Note: the PDK is modified. The flow below ran on IHP SG13G2 with a modified .lib file, in which the cells' delays, pin capacitances and power were randomly rescaled. The results are therefore not those of the original IHP SG13G2. The other PDK files (.lef, .gds, wire RC) are unchanged.

--- config.mk ---
export PLATFORM = ihp-sg13g2
export DESIGN_NAME = ir_sample_seq
export DESIGN_NICKNAME = d
export VERILOG_FILES = /design/src/rtl/ir_pkg.sv /design/src/rtl/ir_sample_bank.sv /design/src/rtl/ir_sample_seq.sv
export SDC_FILE = /design/constraint.sdc
export NUM_CORES = 1
export LEC_CHECK = 0
export BUFFER_PORTS_ARGS = -buffer_cell sg13g2_buf_4
export CAP_MARGIN = 20
export CORE_MARGIN = 20
export CORE_UTILIZATION = 50
export DETAILED_ROUTE_END_ITERATION = 7
export GPL_ROUTABILITY_DRIVEN = 0
export LIB_FILES = /design/modified/sg13g2_stdcell_typ_1p20V_25C.lib
export PLACE_DENSITY_LB_ADDON = 0.05
export RECOVER_POWER = 25
export SLEW_MARGIN = 20
export SYNTH_ARGS = -nofsm -noshare
export SYNTH_HDL_FRONTEND = slang
export SYNTH_SLANG_ARGS = --single-unit
export TNS_END_PERCENT = 1
--- constraint.sdc ---
create_clock -name clk -period 2 [get_ports clk]
set_input_delay 0.2 -clock clk [delete_from_list [all_inputs] [get_ports clk]]
set_output_delay 0.2 -clock clk [all_outputs]
set_load 0.02 [all_outputs]
--- src/rtl/ir_pkg.sv ---
// Shared types and constants for the IR sample sequencer.
// Holds the FSM state encoding and the saturating subtract used by ambient cancellation.
package ir_pkg;

  localparam int NUM_CH = 8;
  localparam int RES_W  = 12;
  localparam int CH_W   = 3;

  typedef enum logic [2:0] {
    ST_IDLE,
    ST_SETTLE,
    ST_CONV,
    ST_WAIT,
    ST_NEXT,
    ST_PUBLISH
  } ir_state_t;

  function automatic logic [RES_W-1:0] sat_sub(input logic [RES_W-1:0] a,
                                               input logic [RES_W-1:0] b);
    return (a > b) ? (a - b) : '0;
  endfunction

endpackage

--- src/rtl/ir_sample_bank.sv ---
// Double-buffered reading storage: the shadow bank fills during acquisition and is
// copied whole into the published bank, which drives the combinational read port.
module ir_sample_bank
  import ir_pkg::*;
(
  input  logic             clk,
  input  logic             rst,
  input  logic             wr_en,
  input  logic [CH_W-1:0]  wr_idx,
  input  logic [RES_W-1:0] wr_data,
  input  logic             publish,
  input  logic [CH_W-1:0]  rd_sel,
  output logic [RES_W-1:0] rd_data
);

  logic [RES_W-1:0] shadow    [NUM_CH];
  logic [RES_W-1:0] published [NUM_CH];

  always_ff @(posedge clk) begin
    if (rst) begin
      for (int i = 0; i < NUM_CH; i++) begin
        shadow[i]    <= '0;
        published[i] <= '0;
      end
    end else begin
      if (wr_en) shadow[wr_idx] <= wr_data;
      // Every channel moves in one edge so a reader never sees a mixed set.
      if (publish) begin
        for (int i = 0; i < NUM_CH; i++) published[i] <= shadow[i];
      end
    end
  end

  assign rd_data = published[rd_sel];

endmodule

--- src/rtl/ir_sample_seq.sv ---
// Periodic IR channel acquisition sequencer feeding the IR_vld/sel reader interface.
// Optional build macro IR_AMBIENT_CANCEL_EN adds an emitter-off conversion per channel.
//
//  state      | meaning
//  -----------+----------------------------------------------------------
//  ST_IDLE    | waiting for a period tick
//  ST_SETTLE  | emitter on, waiting SETTLE_CYC cycles before a lit conversion
//  ST_CONV    | one-cycle strt_cnv to the A2D for channel ch
//  ST_WAIT    | waiting for cnv_cmplt, bounded by TIMEOUT cycles
//  ST_NEXT    | advance to the next channel or finish the set
//  ST_PUBLISH | published bank just updated; IR_vld high for this cycle
module ir_sample_seq
  import ir_pkg::*;
#(
  parameter int PERIOD     = 65536,
  parameter int SETTLE_CYC = 1024,
  parameter int TIMEOUT    = 4096
) (
  input  logic             clk,
  input  logic             rst,
  input  logic             en,
  output logic             strt_cnv,
  output logic [CH_W-1:0]  chnnl,
  input  logic             cnv_cmplt,
  input  logic [RES_W-1:0] res,
  output logic             IR_en,
  input  logic [CH_W-1:0]  rd_sel,
  output logic [RES_W-1:0] rd_data,
  output logic             IR_vld,
  output logic             timeout_err
);

  localparam int PW   = $clog2(PERIOD);
  localparam int TMAX = (SETTLE_CYC > TIMEOUT) ? SETTLE_CYC : TIMEOUT;
  localparam int TW   = $clog2(TMAX + 1);

  localparam logic [PW-1:0]   PER_LAST = PW'(PERIOD - 1);
  localparam logic [TW-1:0]   SET_LOAD = TW'(SETTLE_CYC - 1);
  localparam logic [TW-1:0]   TMO_LOAD = TW'(TIMEOUT - 1);
  localparam logic [CH_W-1:0] CH_LAST  = CH_W'(NUM_CH - 1);

  ir_state_t        state, state_nxt;
  logic [PW-1:0]    per_cnt;
  logic             tick;
  logic [TW-1:0]    tmr;
  logic [CH_W-1:0]  ch;
  logic             ir_en_q;
  logic             err_q;
  logic             last_ch;
  logic             wr_en;
  logic [RES_W-1:0] wr_data;
  logic             publish;

`ifdef IR_AMBIENT_CANCEL_EN
  logic             lit;
  logic [RES_W-1:0] amb;
`endif

  assign tick    = (per_cnt == PER_LAST);
  assign last_ch = (ch == CH_LAST);

  always_ff @(posedge clk) begin
    if (rst || !en)  per_cnt <= '0;
    else if (tick)   per_cnt <= '0;
    else             per_cnt <= per_cnt + 1'b1;
  end

  always_ff @(posedge clk) begin
    if (rst) state <= ST_IDLE;
    else     state <= state_nxt;
  end

  always_comb begin
    state_nxt = state;
    case (state)
      ST_IDLE: begin
`ifdef IR_AMBIENT_CANCEL_EN
        if (tick) state_nxt = ST_CONV;
`else
        if (tick) state_nxt = ST_SETTLE;
`endif
      end
      ST_SETTLE: if (tmr == '0) state_nxt = ST_CONV;
      ST_CONV:   state_nxt = ST_WAIT;
      ST_WAIT: begin
        if (cnv_cmplt) begin
`ifdef IR_AMBIENT_CANCEL_EN
          state_nxt = lit ? ST_NEXT : ST_SETTLE;
`else
          state_nxt = ST_NEXT;
`endif
        end else if (tmr == '0) begin
          state_nxt = ST_IDLE;
        end
      end
      ST_NEXT:    state_nxt = last_ch ? ST_PUBLISH : ST_CONV;
      ST_PUBLISH: state_nxt = ST_IDLE;
      default:    state_nxt = ST_IDLE;
    endcase
  end

  // Publishing on the edge into ST_PUBLISH means the new set is readable while IR_vld is high.
  always_comb begin
    publish = (state == ST_NEXT) && last_ch;
`ifdef IR_AMBIENT_CANCEL_EN
    wr_en   = (state == ST_WAIT) && cnv_cmplt && lit;
    wr_data = sat_sub(res, amb);
`else
    wr_en   = (state == ST_WAIT) && cnv_cmplt;
    wr_data = res;
`endif
  end

  always_ff @(posedge clk) begin
    if (rst) begin
      ch      <= '0;
      tmr     <= '0;
      ir_en_q <= 1'b0;
      err_q   <= 1'b0;
`ifdef IR_AMBIENT_CANCEL_EN
      lit     <= 1'b0;
      amb     <= '0;
`endif
    end else begin
      case (state)
        ST_IDLE: begin
          if (tick) begin
            ch  <= '0;
            tmr <= SET_LOAD;
`ifdef IR_AMBIENT_CANCEL_EN
            ir_en_q <= 1'b0;
            lit     <= 1'b0;
`else
            ir_en_q <= 1'b1;
`endif
          end
        end
        ST_SETTLE: if (tmr != '0) tmr <= tmr - 1'b1;
        ST_CONV:   tmr <= TMO_LOAD;
        ST_WAIT: begin
          if (cnv_cmplt) begin
`ifdef IR_AMBIENT_CANCEL_EN
            if (!lit) begin
              amb     <= res;
              lit     <= 1'b1;
              ir_en_q <= 1'b1;
              tmr     <= SET_LOAD;
            end else begin
              lit     <= 1'b0;
              ir_en_q <= 1'b0;
            end
`endif
          end else if (tmr == '0) begin
            err_q   <= 1'b1;
            ir_en_q <= 1'b0;
`ifdef IR_AMBIENT_CANCEL_EN
            lit     <= 1'b0;
`endif
          end else begin
            tmr <= tmr - 1'b1;
          end
        end
        ST_NEXT: begin
          if (last_ch) ir_en_q <= 1'b0;
          else         ch      <= ch + 1'b1;
        end
        default: ;
      endcase
    end
  end

  assign strt_cnv    = (state == ST_CONV);
  assign IR_vld      = (state == ST_PUBLISH);
  assign chnnl       = ch;
  assign IR_en       = ir_en_q;
  assign timeout_err = err_q;

  ir_sample_bank u_bank (
    .clk     (clk),
    .rst     (rst),
    .wr_en   (wr_en),
    .wr_idx  (ch),
    .wr_data (wr_data),
    .publish (publish),
    .rd_sel  (rd_sel),
    .rd_data (rd_data)
  );

endmodule

--- ihp-sg13g2_excerpts/config.mk ---
# From ihp-sg13g2/config.mk (excerpt)
# A value set with ?= is a default, which the design's own settings replace.
export DONT_USE_CELLS += \
sg13g2_lgcp_1 \
sg13g2_sighold \
sg13g2_slgcp_1 \
sg13g2_dfrbp_2
export IO_PLACER_V ?= Metal2
export IO_PLACER_H ?= Metal3
export CORE_MARGIN ?= 17.5
export PLACE_DENSITY ?= 0.65
export MIN_ROUTING_LAYER    ?= Metal2
export MAX_ROUTING_LAYER    ?= Metal5
--- ihp-sg13g2_excerpts/tech.lef ---
# From ihp-sg13g2/lef/sg13g2_tech.lef (excerpt)
LAYER Metal2
  TYPE ROUTING ;
  DIRECTION VERTICAL ;
  PITCH 0.48 ;
  WIDTH 0.20 ;
END Metal2
LAYER Metal3
  TYPE ROUTING ;
  DIRECTION HORIZONTAL ;
  PITCH 0.42 ;
  WIDTH 0.20 ;
END Metal3
LAYER Metal4
  TYPE ROUTING ;
  DIRECTION VERTICAL ;
  PITCH 0.48 ;
  WIDTH 0.20 ;
END Metal4
LAYER Metal5
  TYPE ROUTING ;
  DIRECTION HORIZONTAL ;
  PITCH 0.42 ;
  WIDTH 0.20 ;
END Metal5
# From ihp-sg13g2/lef/sg13g2_stdcell.lef (excerpt)
SITE CoreSite
  CLASS CORE ;
  SIZE 0.48 BY 3.78 ;
END CoreSite
--- ihp-sg13g2_excerpts/setRC.tcl ---
# From ihp-sg13g2/setRC.tcl (excerpt)
# kohm/um and pF/um, for estimates until the routed wires are extracted.
set_layer_rc -layer Metal2 -resistance 2.53519E-03 -capacitance 1.69121E-04
set_layer_rc -layer Metal3 -resistance 1.54329E-03 -capacitance 1.82832E-04
set_layer_rc -layer Metal4 -resistance 6.31424E-04 -capacitance 1.66454E-04
set_layer_rc -layer Metal5 -resistance 6.84051E-04 -capacitance 8.57431E-05
set_wire_rc -signal -resistance 2.07259E-03 -capacitance 1.73072E-04
set_wire_rc -clock -resistance 2.48603E-03 -capacitance 1.44812E-04
--- ihp-sg13g2_excerpts/modified/cells.lib ---
/* modified .lib: these are not the original PDK's values */
/* An excerpt, not the whole library; the values are the modified ones that the flow read. It holds,
   for a selection of cell families, the type with the most total area after synthesis of the first
   run. Some cells of the worst setup path after layout of the first run are included. Delay tables
   are given for some arcs of that path, cut to the rows and columns near its slews and loads.
   Further tables are examples, with their first few index points only. Other cells, attributes and
   tables are omitted. */
/* /design/modified/sg13g2_stdcell_typ_1p20V_25C.lib (modified) */
library (sg13g2_stdcell_typ_1p20V_25C) {
  delay_model : table_lookup;
  capacitive_load_unit (1,pf);
  leakage_power_unit : "1pW";
  time_unit : "1ns";
  voltage_unit : "1V";
  nom_voltage : 1.2;
  power_lut_template (POWER_7x7ds1) {
    variable_1 : input_transition_time;
    variable_2 : total_output_net_capacitance;
  }
  lu_table_template (TIMING_DELAY_7x7ds1) {
    variable_1 : input_net_transition;
    variable_2 : total_output_net_capacitance;
  }
  power_lut_template (passive_POWER_7x1ds1) {
    variable_1 : input_transition_time;
  }
  cell (sg13g2_a21oi_1) {
    area : 9.072;
    cell_leakage_power : 175.15;
    pin (Y) {
      direction : "output";
      function : "!((A1*A2)+B1)";
      timing () {
        related_pin : "A1";
        timing_sense : negative_unate;
        timing_type : combinational;
        cell_rise (TIMING_DELAY_7x7ds1) {
          index_1 ("0.0186, 0.0966");
          index_2 ("0.001, 0.0234, 0.039");
          values ( \
            "0.0258006, 0.0982867, 0.147805", \
            "0.0399563, 0.116139, 0.16589" \
          );
        }
      }
    }
    pin (A1) {
      direction : "input";
      capacitance : 0.00265225;
      rise_capacitance : 0.00262761;
      fall_capacitance : 0.00267689;
    }
    pin (A2) {
      direction : "input";
      capacitance : 0.00268355;
      rise_capacitance : 0.00272432;
      fall_capacitance : 0.00264278;
    }
    pin (B1) {
      direction : "input";
      capacitance : 0.0025329;
      rise_capacitance : 0.00259494;
      fall_capacitance : 0.00247086;
    }
  }
  cell (sg13g2_and2_1) {
    area : 9.072;
    pin (X) {
      direction : "output";
      function : "(A*B)";
      timing () {
        related_pin : "B";
        timing_sense : positive_unate;
        timing_type : combinational;
        cell_rise (TIMING_DELAY_7x7ds1) {
          index_1 ("0.0966, 0.174, 0.3294");
          index_2 ("0.001, 0.0234");
          values ( \
            "0.0966929, 0.162843", \
            "0.116717, 0.184005", \
            "0.145601, 0.215287" \
          );
        }
      }
    }
    pin (A) {
      direction : "input";
      capacitance : 0.00183064;
      rise_capacitance : 0.00183195;
      fall_capacitance : 0.00182933;
    }
    pin (B) {
      direction : "input";
      capacitance : 0.00182601;
      rise_capacitance : 0.00186444;
      fall_capacitance : 0.00178757;
    }
  }
  cell (sg13g2_and4_1) {
    area : 14.5152;
    cell_leakage_power : 208.115;
    pin (X) {
      direction : "output";
      function : "(A*B*C*D)";
    }
    pin (A) {
      direction : "input";
      capacitance : 0.00170623;
      rise_capacitance : 0.00169661;
      fall_capacitance : 0.00171586;
    }
    pin (B) {
      direction : "input";
      capacitance : 0.00179697;
      rise_capacitance : 0.00182179;
      fall_capacitance : 0.00177214;
    }
    pin (C) {
      direction : "input";
      capacitance : 0.00179366;
      rise_capacitance : 0.00182518;
      fall_capacitance : 0.00176214;
    }
    pin (D) {
      direction : "input";
      capacitance : 0.00179939;
      rise_capacitance : 0.00183771;
      fall_capacitance : 0.00176106;
    }
  }
  cell (sg13g2_buf_1) {
    area : 7.2576;
    cell_leakage_power : 188.642;
    pin (X) {
      direction : "output";
      function : "A";
      timing () {
        related_pin : "A";
        timing_sense : positive_unate;
        timing_type : combinational;
        cell_rise (TIMING_DELAY_7x7ds1) {
          index_1 ("0.0186, 0.0966, 0.174, 0.3294, 0.6408");
          index_2 ("0.0234, 0.039");
          values ( \
            "0.0761079, 0.104868", \
            "0.0984905, 0.127298", \
            "0.112714, 0.141466", \
            "0.133785, 0.162483", \
            "0.164345, 0.192797" \
          );
        }
      }
    }
    pin (A) {
      direction : "input";
      capacitance : 0.00224076;
      rise_capacitance : 0.0022698;
      fall_capacitance : 0.00221171;
    }
  }
  cell (sg13g2_dfrbpq_1) {
    area : 48.9888;
    cell_leakage_power : 898.508;
    pin (Q) {
      direction : "output";
      function : "IQ";
      timing () {
        related_pin : "CLK";
        timing_sense : non_unate;
        timing_type : rising_edge;
        cell_fall (TIMING_DELAY_7x7ds1) {
          index_1 ("0.0186, 0.0966, 0.174");
          index_2 ("0.001, 0.0234, 0.039");
          values ( \
            "0.103371, 0.140109, 0.1633", \
            "0.128569, 0.165392, 0.188674", \
            "0.145509, 0.182312, 0.205569" \
          );
        }
      }
    }
    pin (CLK) {
      direction : "input";
      capacitance : 0.00254811;
      rise_capacitance : 0.0027318;
      fall_capacitance : 0.00233379;
      internal_power () {
        rise_power (passive_POWER_7x1ds1) {
          index_1 ("0.0186, 0.0966");
          values ( \
            "0.0100526, 0.00970106" \
          );
        }
      }
    }
    pin (D) {
      direction : "input";
      capacitance : 0.00130605;
      rise_capacitance : 0.00129677;
      fall_capacitance : 0.00131534;
    }
    pin (RESET_B) {
      direction : "input";
      capacitance : 0.00467973;
      rise_capacitance : 0.00468886;
      fall_capacitance : 0.00467211;
    }
    ff (IQ,IQN) {
      clear : "RESET_B'";
      clocked_on : "CLK";
      next_state : "D";
    }
  }
  cell (sg13g2_inv_1) {
    area : 5.4432;
    cell_leakage_power : 111.516;
    pin (Y) {
      direction : "output";
      function : "!(A)";
      timing () {
        related_pin : "A";
        timing_sense : negative_unate;
        timing_type : combinational;
        cell_rise (TIMING_DELAY_7x7ds1) {
          index_1 ("0.0186, 0.0966, 0.174");
          index_2 ("0.001, 0.0234, 0.039");
          values ( \
            "0.0180969, 0.0747093, 0.112761", \
            "0.0350534, 0.112094, 0.151661", \
            "0.0435242, 0.141706, 0.185889" \
          );
        }
      }
    }
    pin (A) {
      direction : "input";
      capacitance : 0.00212191;
      rise_capacitance : 0.00216021;
      fall_capacitance : 0.00208363;
    }
  }
  cell (sg13g2_mux2_1) {
    area : 18.144;
    cell_leakage_power : 549.336;
    pin (X) {
      direction : "output";
      function : "(!S*A0)+(S*A1)";
      timing () {
        related_pin : "A0";
        timing_sense : positive_unate;
        timing_type : combinational;
        cell_rise (TIMING_DELAY_7x7ds1) {
          index_1 ("0.0186, 0.0966");
          index_2 ("0.001, 0.0234, 0.039");
          values ( \
            "0.0614324, 0.116346, 0.150862", \
            "0.0890472, 0.144219, 0.178811" \
          );
        }
      }
      internal_power () {
        related_pin : "S";
        rise_power (POWER_7x7ds1) {
          index_1 ("0.0186, 0.0966");
          index_2 ("0.001, 0.0234");
          values ( \
            "0.0111644, 0.0116326", \
            "0.0110521, 0.0114965" \
          );
        }
      }
    }
    pin (A0) {
      direction : "input";
      capacitance : 0.00211322;
      rise_capacitance : 0.00214549;
      fall_capacitance : 0.00208094;
    }
    pin (A1) {
      direction : "input";
      capacitance : 0.0021923;
      rise_capacitance : 0.00222444;
      fall_capacitance : 0.00216016;
    }
    pin (S) {
      direction : "input";
      capacitance : 0.00383824;
      rise_capacitance : 0.00387341;
      fall_capacitance : 0.00380306;
    }
  }
  cell (sg13g2_nand2_1) {
    area : 7.2576;
    cell_leakage_power : 124.306;
    pin (Y) {
      direction : "output";
      function : "!(A*B)";
      timing () {
        related_pin : "B";
        timing_sense : negative_unate;
        timing_type : combinational;
        cell_fall (TIMING_DELAY_7x7ds1) {
          index_1 ("0.0186, 0.0966");
          index_2 ("0.001, 0.0234");
          values ( \
            "0.024192, 0.0884407", \
            "0.0411891, 0.113891" \
          );
        }
      }
      internal_power () {
        related_pin : "B";
        rise_power (POWER_7x7ds1) {
          index_1 ("0.0186, 0.0966");
          index_2 ("0.001, 0.0234, 0.039");
          values ( \
            "0.00270459, 0.00290915, 0.00287493", \
            "0.00249308, 0.00272041, 0.00272762" \
          );
        }
      }
    }
    pin (A) {
      direction : "input";
      capacitance : 0.00213559;
      rise_capacitance : 0.00216645;
      fall_capacitance : 0.00210472;
    }
    pin (B) {
      direction : "input";
      capacitance : 0.00220381;
      rise_capacitance : 0.00229106;
      fall_capacitance : 0.00211655;
    }
  }
  cell (sg13g2_nor2b_1) {
    area : 9.072;
    cell_leakage_power : 204.505;
    pin (Y) {
      direction : "output";
      function : "!(A+!B_N)";
      timing () {
        related_pin : "B_N";
        timing_sense : positive_unate;
        timing_type : combinational;
        cell_rise (TIMING_DELAY_7x7ds1) {
          index_1 ("0.0186, 0.0966");
          index_2 ("0.0234, 0.039, 0.0648");
          values ( \
            "0.168655, 0.243185, 0.36633", \
            "0.196698, 0.271456, 0.394726" \
          );
        }
      }
    }
    pin (A) {
      direction : "input";
      capacitance : 0.00228031;
      rise_capacitance : 0.00233796;
      fall_capacitance : 0.00222267;
    }
    pin (B_N) {
      direction : "input";
      capacitance : 0.00176743;
      rise_capacitance : 0.00179098;
      fall_capacitance : 0.00174388;
    }
  }
  cell (sg13g2_o21ai_1) {
    area : 9.072;
    cell_leakage_power : 254.546;
    pin (Y) {
      direction : "output";
      function : "!((A1+A2)*B1)";
      timing () {
        related_pin : "A1";
        timing_sense : negative_unate;
        timing_type : combinational;
        cell_rise (TIMING_DELAY_7x7ds1) {
          index_1 ("0.0186, 0.0966, 0.174");
          index_2 ("0.001, 0.0234");
          values ( \
            "0.0588205, 0.196792", \
            "0.0839065, 0.225308", \
            "0.100218, 0.249713" \
          );
        }
      }
    }
    pin (A1) {
      direction : "input";
      capacitance : 0.00320297;
      rise_capacitance : 0.00329097;
      fall_capacitance : 0.00311497;
    }
    pin (A2) {
      direction : "input";
      capacitance : 0.00317357;
      rise_capacitance : 0.00335116;
      fall_capacitance : 0.00299598;
    }
    pin (B1) {
      direction : "input";
      capacitance : 0.00304915;
      rise_capacitance : 0.00313464;
      fall_capacitance : 0.00296366;
    }
  }
  cell (sg13g2_or3_1) {
    area : 12.7008;
    cell_leakage_power : 252.381;
    pin (X) {
      direction : "output";
      function : "(A+B+C)";
      timing () {
        related_pin : "A";
        timing_sense : positive_unate;
        timing_type : combinational;
        cell_rise (TIMING_DELAY_7x7ds1) {
          index_1 ("0.0186, 0.0966");
          index_2 ("0.001, 0.0234");
          values ( \
            "0.0587463, 0.120299", \
            "0.0959522, 0.157864" \
          );
        }
      }
    }
    pin (A) {
      direction : "input";
      capacitance : 0.00241263;
      rise_capacitance : 0.00242247;
      fall_capacitance : 0.0024028;
    }
    pin (B) {
      direction : "input";
      capacitance : 0.0023507;
      rise_capacitance : 0.00238487;
      fall_capacitance : 0.00231652;
    }
    pin (C) {
      direction : "input";
      capacitance : 0.00223486;
      rise_capacitance : 0.00232443;
      fall_capacitance : 0.00214531;
    }
  }
  cell (sg13g2_tiehi) {
    area : 7.2576;
    cell_leakage_power : 124.261;
    pin (L_HI) {
      direction : "output";
      function : "1";
    }
  }
  cell (sg13g2_xor2_1) {
    area : 14.5152;
    cell_leakage_power : 386.268;
    pin (X) {
      direction : "output";
      function : "(A^B)";
      timing () {
        related_pin : "A";
        timing_sense : non_unate;
        timing_type : combinational;
        cell_rise (TIMING_DELAY_7x7ds1) {
          index_1 ("0.0186, 0.0966, 0.174");
          index_2 ("0.001, 0.0234");
          values ( \
            "0.0440446, 0.143", \
            "0.0655047, 0.167825", \
            "0.0786375, 0.188723" \
          );
        }
      }
    }
    pin (A) {
      direction : "input";
      capacitance : 0.00459622;
      rise_capacitance : 0.00465092;
      fall_capacitance : 0.0045415;
    }
    pin (B) {
      direction : "input";
      capacitance : 0.00410849;
      rise_capacitance : 0.00417342;
      fall_capacitance : 0.00404356;
    }
  }
}
# results with the modified .lib
# --- The excerpt's cells in the synthesized netlist of the first run ---
synth_cells_by_type:
  columns: ["cell", "count", "total_area_um2"]
  rows:
  - ["dfrbpq_1", 229, 11218.4]
  - ["mux2_1", 96, 1741.8]
  - ["nand2_1", 239, 1734.6]
  - ["a21oi_1", 108, 979.8]
  - ["nor2b_1", 90, 816.5]
  - ["buf_1", 54, 391.9]
  - ["o21ai_1", 27, 244.9]
  - ["xor2_1", 9, 130.6]
  - ["and4_1", 6, 87.1]
  - ["inv_1", 16, 87.1]
  - ["and2_1", 6, 54.4]
  - ["or3_1", 2, 25.4]
  - ["tiehi", 1, 7.3]
  - ["other types (22)", 170, 2460.2]
  - ["total", 1053, 19980.1]

# --- Cell delays on the worst setup path of the routed design of the first run ---
# Loads are pin plus wire capacitance. Wire resistance can move a delay away from a plain table lookup.
layout_launch:
  path_kind: "flip-flop to flip-flop"
  launch_clk_at_ns: 0.1764
layout_arcs:
  columns: ["cell", "arc", "edges", "input_wire_delay_ns", "in_slew_ns", "load_cap_pF", "arc_delay_ns", "t_out_ns"]
  rows:
  - ["dfrbpq_1", "CLK to Q", "rise to fall", 0.0000, 0.0158, 0.0181, 0.1302, 0.3066]
  - ["nor2_1", "A to Y", "fall to rise", 0.0004, 0.0424, 0.0226, 0.1472, 0.4542]
  - ["and2_1", "B to X", "rise to rise", 0.0001, 0.1654, 0.0208, 0.1738, 0.6280]
  - ["nor2b_1", "B_N to Y", "rise to rise", 0.0002, 0.0911, 0.0513, 0.3279, 0.9562]
  - ["buf_1", "A to X", "rise to rise", 0.0004, 0.3573, 0.0256, 0.1404, 1.0970]
  - ["buf_1", "A to X", "rise to rise", 0.0005, 0.0744, 0.0341, 0.1113, 1.2088]
  - ["buf_1", "A to X", "rise to rise", 0.0011, 0.0955, 0.0252, 0.1013, 1.3112]
  - ["nand2_1", "B to Y", "rise to fall", 0.0006, 0.0721, 0.0078, 0.0572, 1.3690]
  - ["a21oi_1", "A1 to Y", "fall to rise", 0.0001, 0.0408, 0.0026, 0.0350, 1.4041]
layout_capture:
  t_arrival_ns: 1.4041
  required_ns: 2.0970
  slack_ns: 0.6929

# results with the modified .lib
==> results of run 1 <==
==> final timing paths <==
check                            from                endpoint  slack [ns]  cells after the start
setup / recovery             state[0]  u_bank.published[5][6]        0.69                      8
hold / removal                    rst                   IR_en        0.11                      2
setup reg to reg             state[0]  u_bank.published[5][6]        0.69                      8
hold reg to reg   u_bank.shadow[1][6]  u_bank.published[1][6]        0.17                      2
==> synth_stat cells (2+ instances only) <==
master,number,share of area
nor3_1,10,0.0045
buf_1,54,0.020
nor2b_1,90,0.041
buf_2,27,0.012
or2_1,2,0.00091
and3_1,3,0.0019
and4_1,6,0.0044
nand3_1,15,0.0068
xnor2_1,5,0.0036
nor4_1,5,0.0027
dfrbpq_1,229,0.56
xor2_1,9,0.0065
nand2_1,239,0.087
nand4_1,9,0.0049
nand2b_1,5,0.0023
o21ai_1,27,0.012
a22oi_1,3,0.0016
mux2_1,96,0.087
a221oi_1,5,0.0036
buf_4,10,0.0073
inv_1,16,0.0044
and2_1,6,0.0027
buf_8,2,0.0024
or3_1,2,0.0013
nor2_1,32,0.012
nor4_2,4,0.0044
a21oi_1,108,0.049
mux4_1,24,0.046
nor2_2,2,0.0011
nor3_2,3,0.0025
==> cell usage in the layout (no fill, tap or decap) <==
cell / instances
buf_2: 1
nand2b_1: 5
or2_1: 2
a221oi_1: 5
nor3_2: 2
nand4_1: 9
mux4_1: 24
buf_8: 9
xor2_1: 9
buf_1: 98
buf_4: 28
tiehi: 229
mux2_1: 96
o21ai_1: 27
dfrbpq_1: 229
nand2_1: 239
xnor2_1: 5
and2_2: 1
a22oi_1: 3
inv_4: 1
a21oi_1: 108
or3_1: 2
a21oi_2: 1
nor3_1: 11
inv_1: 16
nor2_2: 1
mux2_2: 1
nand3_1: 15
and3_1: 3
nor4_2: 1
nor2_1: 33
buf_16: 32
nor4_1: 8
nor2b_1: 90
and4_1: 6
and2_1: 6
==> where the power goes <==
part,switching (mW),internal [mW]
Clock,1.32,3.30
Combinational,0.130,0.107
Sequential,0.00230,5.67
==> worst max-delay path: cells and delay by family (launching register included) <==
| kind | cells | cell delay, ns |
|---|---|---|
| AND/OR/NAND/NOR | 4 | 0.71 |
| flip-flops | 1 | 0.13 |
| AO/OA/AOI/OAI | 1 | 0.03 |
| buffers and inverters | 3 | 0.35 |
==> per-layer routing <==
layer	part of all wire	global-route usage	routed length [um]
Metal5	0	0	0
Metal4	0.011	0	368
Metal3	0.44	0.125	14900
Metal2	0.55	0.197	18700
==> cells by family after synthesis <==
logic type	share of synthesized area
xor gates and xnor gates	0.0102
buffers and inverters	0.0466
other	0.000363
DFF	0.561
muxes	0.134
AOI/OAI and AO/OA	0.0673
and+or+nand+nor	0.180
==> registers in the layout, summed over array words and instances (netlist names) <==
| signal | cells |
|---|---|
| per_cnt | 16 |
| state | 3 |
| IR_en | 1 |
| tmr | 13 |
| u_bank.shadow | 96 |
| timeout_err | 1 |
| u_bank.published | 96 |
| chnnl | 3 |
==> through the flow <==
stage               cell area, um2  worst slack [ns]  instances
finish                       23500             0.693       1356
global route                 23500             0.546       1356
CTS                          23700             0.743       1356
detailed placement           22000             0.766       1314
global placement             22000             0.784       1314
floorplan                    21600              1.05       1281
==> final cells by class <==
type                       instances  share of cell area
sequential                       229               0.476
inverter                          16             0.00370
tie                              229              0.0706
clock buffer                      41              0.0707
clock inverter                     1            0.000462
multi-input combinational        713               0.330
timing repair buffer             127              0.0478
==> impl_metrics.ini, run 1 <==
[timing]
maxSlewViolCount = 0
finalCriticalPeriod_ns = 1.31
finalCritPeriodShare = 0.654
fanout_violations = 0
relSlewSlack = 0.838
fmax_ghz = 0.765
fin_skew_ns = 0.00323
holdWs_ns = 0.114
finalSetupViolations = 0
final-hold-violation-count = 0
tightest_slew_ns = 0.407
tns_ns = 0
rsz0062_at_grt = false

[final_layout]
antenna_cells = 0
multi_input_area_um2 = 7780
fill_cells = 2026
final_layout_size_suffix_gt1_frac = 0.0575
nNetsFinal = 1373
synthToLayoutAreaGrowth_pct = 17.9
fin_util = 0.600
layout.area.seq_um2 = 11200

[critical_path]
cpMostUsedCell = buf_1
worstSetupPathType = flip-flop to flip-flop
cp.arrival_ns = 1.40
cp_max_fo = 8
worstSetupStartpointType = flip-flop
crit_chain = nor2_1 -> and2_1 -> nor2b_1 -> buf_1 -> buf_1 -> buf_1 -> nand2_1 -> a21oi_1
max_stage_delay_ns = 0.33
crit_required_ns = 2.10
slowest_stage = nor2b_1
cp-end-kind = flip-flop

[die]
die_h_um = 240
die_x_um = 240
initial_core_util = 0.509
num_tap_cells = 0
row_count = 52
coreArea_um2 = 39200
io_pins = 38
die-area_um2 = 57600

[clock_network]
cts_setup_buffers = 0
cts_max_level = 3
cts_buffers = 38
clkLatencyLatePin_ns = 0.18
clockBufferDepth = 3
holdBufCountCts = 0
numClockSinks = 229
cts_tree = built
clk_pin_slew_ns = 0.02
cts_resized = 0
cts-root-buf = buf_8

[drt]
first_pass_iters = 5
dr_total_vias = 7471
vias_per_cell = 5.51
routed_wl_mm = 33.9
ant_nets = 0
drtIter0Drc = 331
route.detailed.drc = 0
wire_per_inst_um = 25.0

[run]
max_cap_viol_count = 0

[min_path]
min-delay-path-class = input pin to flip-flop

[pwr]
powerDensity_nw_per_um2 = 447
total_power_mw = 10.5
ir_drop_mv = 8.12
p_leak_nw = 2260

[synthesis]
ys_types = 35
ys_ff_latch = 229
syn_avg_cell_area_um2 = 19.0
synth-seq-area-share = 0.561
synth_warnings = 1
syn-cell-area_um2 = 20000
syn_inst = 1053
ys.flop_type = dfrbpq_1

[grt]
antenna_found_initial = 0
track_usage = 0.0788
grt_pass1_vias = 8027
grt_max_degree = 9
grt_pass1_wl_mm = 53.6
grt-ovfl-total = 0

[placed_design]
io_buffers = 37
dp_hpwl_mm = 25.4

[outcome]
status = finished, final reports clean
No activity file was read; power rests on OpenSTA's default activity.
==> inputs of run 2 (changes only) <==
--- a/config.mk
+++ b/config.mk
@@ -5,6 +5,7 @@
 export SDC_FILE = /design/constraint.sdc
 export NUM_CORES = 1
 export LEC_CHECK = 0
+export ABC_AREA = 1
 export BUFFER_PORTS_ARGS = -buffer_cell sg13g2_buf_4
 export CAP_MARGIN = 20
 export CORE_MARGIN = 20
==> constraint.sdc (replaced) <==
create_clock -name clk -period 1.1 [get_ports clk]
set_input_delay 0.11 -clock clk [delete_from_list [all_inputs] [get_ports clk]]
set_output_delay 0.11 -clock clk [all_outputs]
set_load 0.02 [all_outputs]
# results with the modified .lib
==> run 2 against run 1 <==
Synthesized area shrank 4.8%; total power grew 83%; utilization grew 2.9 points; non-clock buffer count grew 21; global-route usage grew 0.46 points; first-iteration DRC count grew 2.7%; count of clock-buffer cells in the layout is the same; synthesized cell count grew 12%; register-to-register slack lost 0.62 ns; setup slack lost 0.62 ns; clock power grew 81%; highest routed layer unchanged; sequential cell count is the same; critical endpoint is now tmr[2].
==> impl_metrics.ini, run 2 <==
[outcome]
status = finished, final reports clean

[synthesis]
synth.most_common_cell = nand2_1
syn-cell-area_um2 = 19000
ys_types = 32
synth-seq-area-share = 0.590
synth_common_cells = 236 x nand2_1, 229 x dfrbpq_1, 208 x o21ai_1, 156 x inv_1, 71 x nor2_1
synth_warnings = 1
ys.flop_type = dfrbpq_1
yosysTopAreaCell = dfrbpq_1
syn_inst = 1182
ys_ff_latch = 229
syn_avg_cell_area_um2 = 16.1
yosysTopAreaCellShare = 0.590
synth_area_leaders = dfrbpq_1 59%, o21ai_1 9.9%, nand2_1 9.0%

[final_layout]
multi_input_area_um2 = 6340
reg_top3 = u_bank.published: 96 flops, u_bank.shadow: 96 flops, per_cnt: 16 flops
finalNonFillerCells = 1532
final_cell_mix = 233 x nand2_1, 229 x tiehi, 227 x dfrbpq_1
antenna_cells = 0
final_layout_size_suffix_gt1_frac = 0.0881
final_common_cell = nand2_1
synthToLayoutAreaGrowth_pct = 21.7
nNetsFinal = 1549
layout.area.seq_um2 = 11200
fill_cells = 1897

[clock_network]
clkLatencyLatePin_ns = 0.18
numClockSinks = 229
clockBufferDepth = 3
cts_max_level = 3
cts_buffers = 38
cts_tree = built
clk_pin_slew_ns = 0.02
holdBufCountCts = 0
cts-root-buf = buf_8

[run]
max_cap_viol_count = 0

[pwr]
p_leak_nw = 1990
total_power_mw = 19.2
ir_drop_mv = 27.2
powerDensity_nw_per_um2 = 830

[critical_path]
cp.arrival_ns = 1.12
cp-end-kind = flip-flop
worstSetupStartpointType = flip-flop
max_stage_delay_ns = 0.13
crit_chain = inv_2 -> nand3b_1 -> nor2_2 -> nand2b_2 -> nor2_2 -> nand2_2 -> nor2_2 -> nand3_1 -> nor2_2 -> nand3_1 -> buf_4 -> inv_8 -> a21oi_2 -> nand2_2 -> buf_4 -> nand2_2 -> a21oi_2
cp_max_fo = 6
worstSetupPathType = flip-flop to flip-flop
crit_required_ns = 1.20
slowest_stage = dfrbpq_1
cpMostUsedCell = nor2_2

[die]
initial_core_util = 0.517
row_count = 50
die_h_um = 235
coreArea_um2 = 36800
io_pins = 38
num_tap_cells = 0
die-area_um2 = 55300
die_x_um = 235

[timing]
rsz0062_at_grt = true
fin_skew_ns = 0.00382
maxSlewViolCount = 0
fanout_violations = 0
tightest_slew_ns = 0.313
relSlewSlack = 0.875
finalCritPeriodShare = 0.935
finalSetupViolations = 0
final-hold-violation-count = 0
finalCriticalPeriod_ns = 1.03
fmax_ghz = 0.972

[grt]
grt_pass1_vias = 8367
grt_max_degree = 9
antenna_found_initial = 0
grt-ovfl-total = 0
track_usage = 0.0834
grt_pass1_wl_mm = 54.0

[drt]
first_pass_iters = 4
wire_per_inst_um = 22.7
route.detailed.drc = 0
dr_total_vias = 8050
vias_per_cell = 5.25
routed_wl_mm = 34.8
drtIter0Drc = 340
ant_nets = 0

[min_path]
min-delay-path-class = input pin to flip-flop

[placed_design]
dp_hpwl_mm = 25.9
dpl.cell_count = 1479
io_buffers = 37
run 2: cell types whose count changed in the layout (fill, tap and decap cells not counted), moves of 10 or more:
cell	before	now
o21ai_1	27	208
mux4_1	24	0
nor2_1	33	71
buf_2	1	13
a21oi_1	108	32
a22oi_1	3	25
nor2b_1	90	9
nand2b_1	5	37
mux2_1	96	12
nand2_2	0	16
inv_1	16	155
nand3_1	15	25
a21oi_2	1	12
run 2: cell type report:
cell class,instances,area share
Clock buffer,41,0.0718
Tie cell,229,0.0718
Timing Repair Buffer,148,0.0590
Sequential cell,229,0.485
Multi-Input combinational cell,724,0.274
Inverter,160,0.0385
Clock inverter,1,0.000470
run 2: layer usage:
layer | up-vias | global-route usage | routed length (um)
Metal5 | - | 0 | 0
Metal4 | 0 | 0.000317 | 650
Metal3 | 88 | 0.136 | 15800
Metal2 | 3532 | 0.204 | 18300
Metal1 | 4430 | - | -
run 2: critical path, delay by kind of cell, from the launching register on:
kind,cells,cell delay (ns)
compound gates,2,0.05
buf+inv,4,0.18
flops,1,0.13
simple gates,11,0.60
run 2: cells by family after synthesis:
group           count (synthesis)  synth area share
other cells                     1          0.000382
buf+inv                       228            0.0770
simple gates                  430             0.180
mux                            12            0.0114
xor+xnor                        2           0.00153
flops                         229             0.590
compound gates                280             0.140
run 2: per-stage QoR:
step	setup TNS [ns]	setup WS, ns	hold slack [ns]	area (um2)	util
after floorplan	0	0.182	0.164	20700	-
after global placement	0	0.0588	0.173	21500	0.583
after detailed placement	0	0.00643	0.177	21500	0.583
after CTS	0	0.00200	0.00788	23200	0.629
after global routing	-0.555	-0.0417	0.00788	23200	0.629
final	0	0.0716	0.0251	23200	0.629
run 2: repair_timing:
| item | CTS | global route |
|---|---|---|
| setup endpoints to repair | 0 | 31 |
| endpoints found under the hold margin | 0 | 0 |
| resized for setup | 0 | 16 |
| setup buffers | 0 | 11 |
run 2: final timing paths:
path / from / endpoint / slack [ns] / depth (start not counted)
worst max register to register: tmr[0] / tmr[2] / 0.07 / 17
worst min register to register: timeout_err / timeout_err / 0.18 / 2
worst max-delay path: tmr[0] / tmr[2] / 0.07 / 17
worst min-delay path: rst / IR_en / 0.03 / 2
run 2: where the power goes:
group	switching [mW]	internal (mW)	total, mW
Clock	2.37	6.01	8.38
Combinational	0.372	0.172	0.544
Sequential	0.000774	10.3	10.3
Total	2.75	16.5	19.2
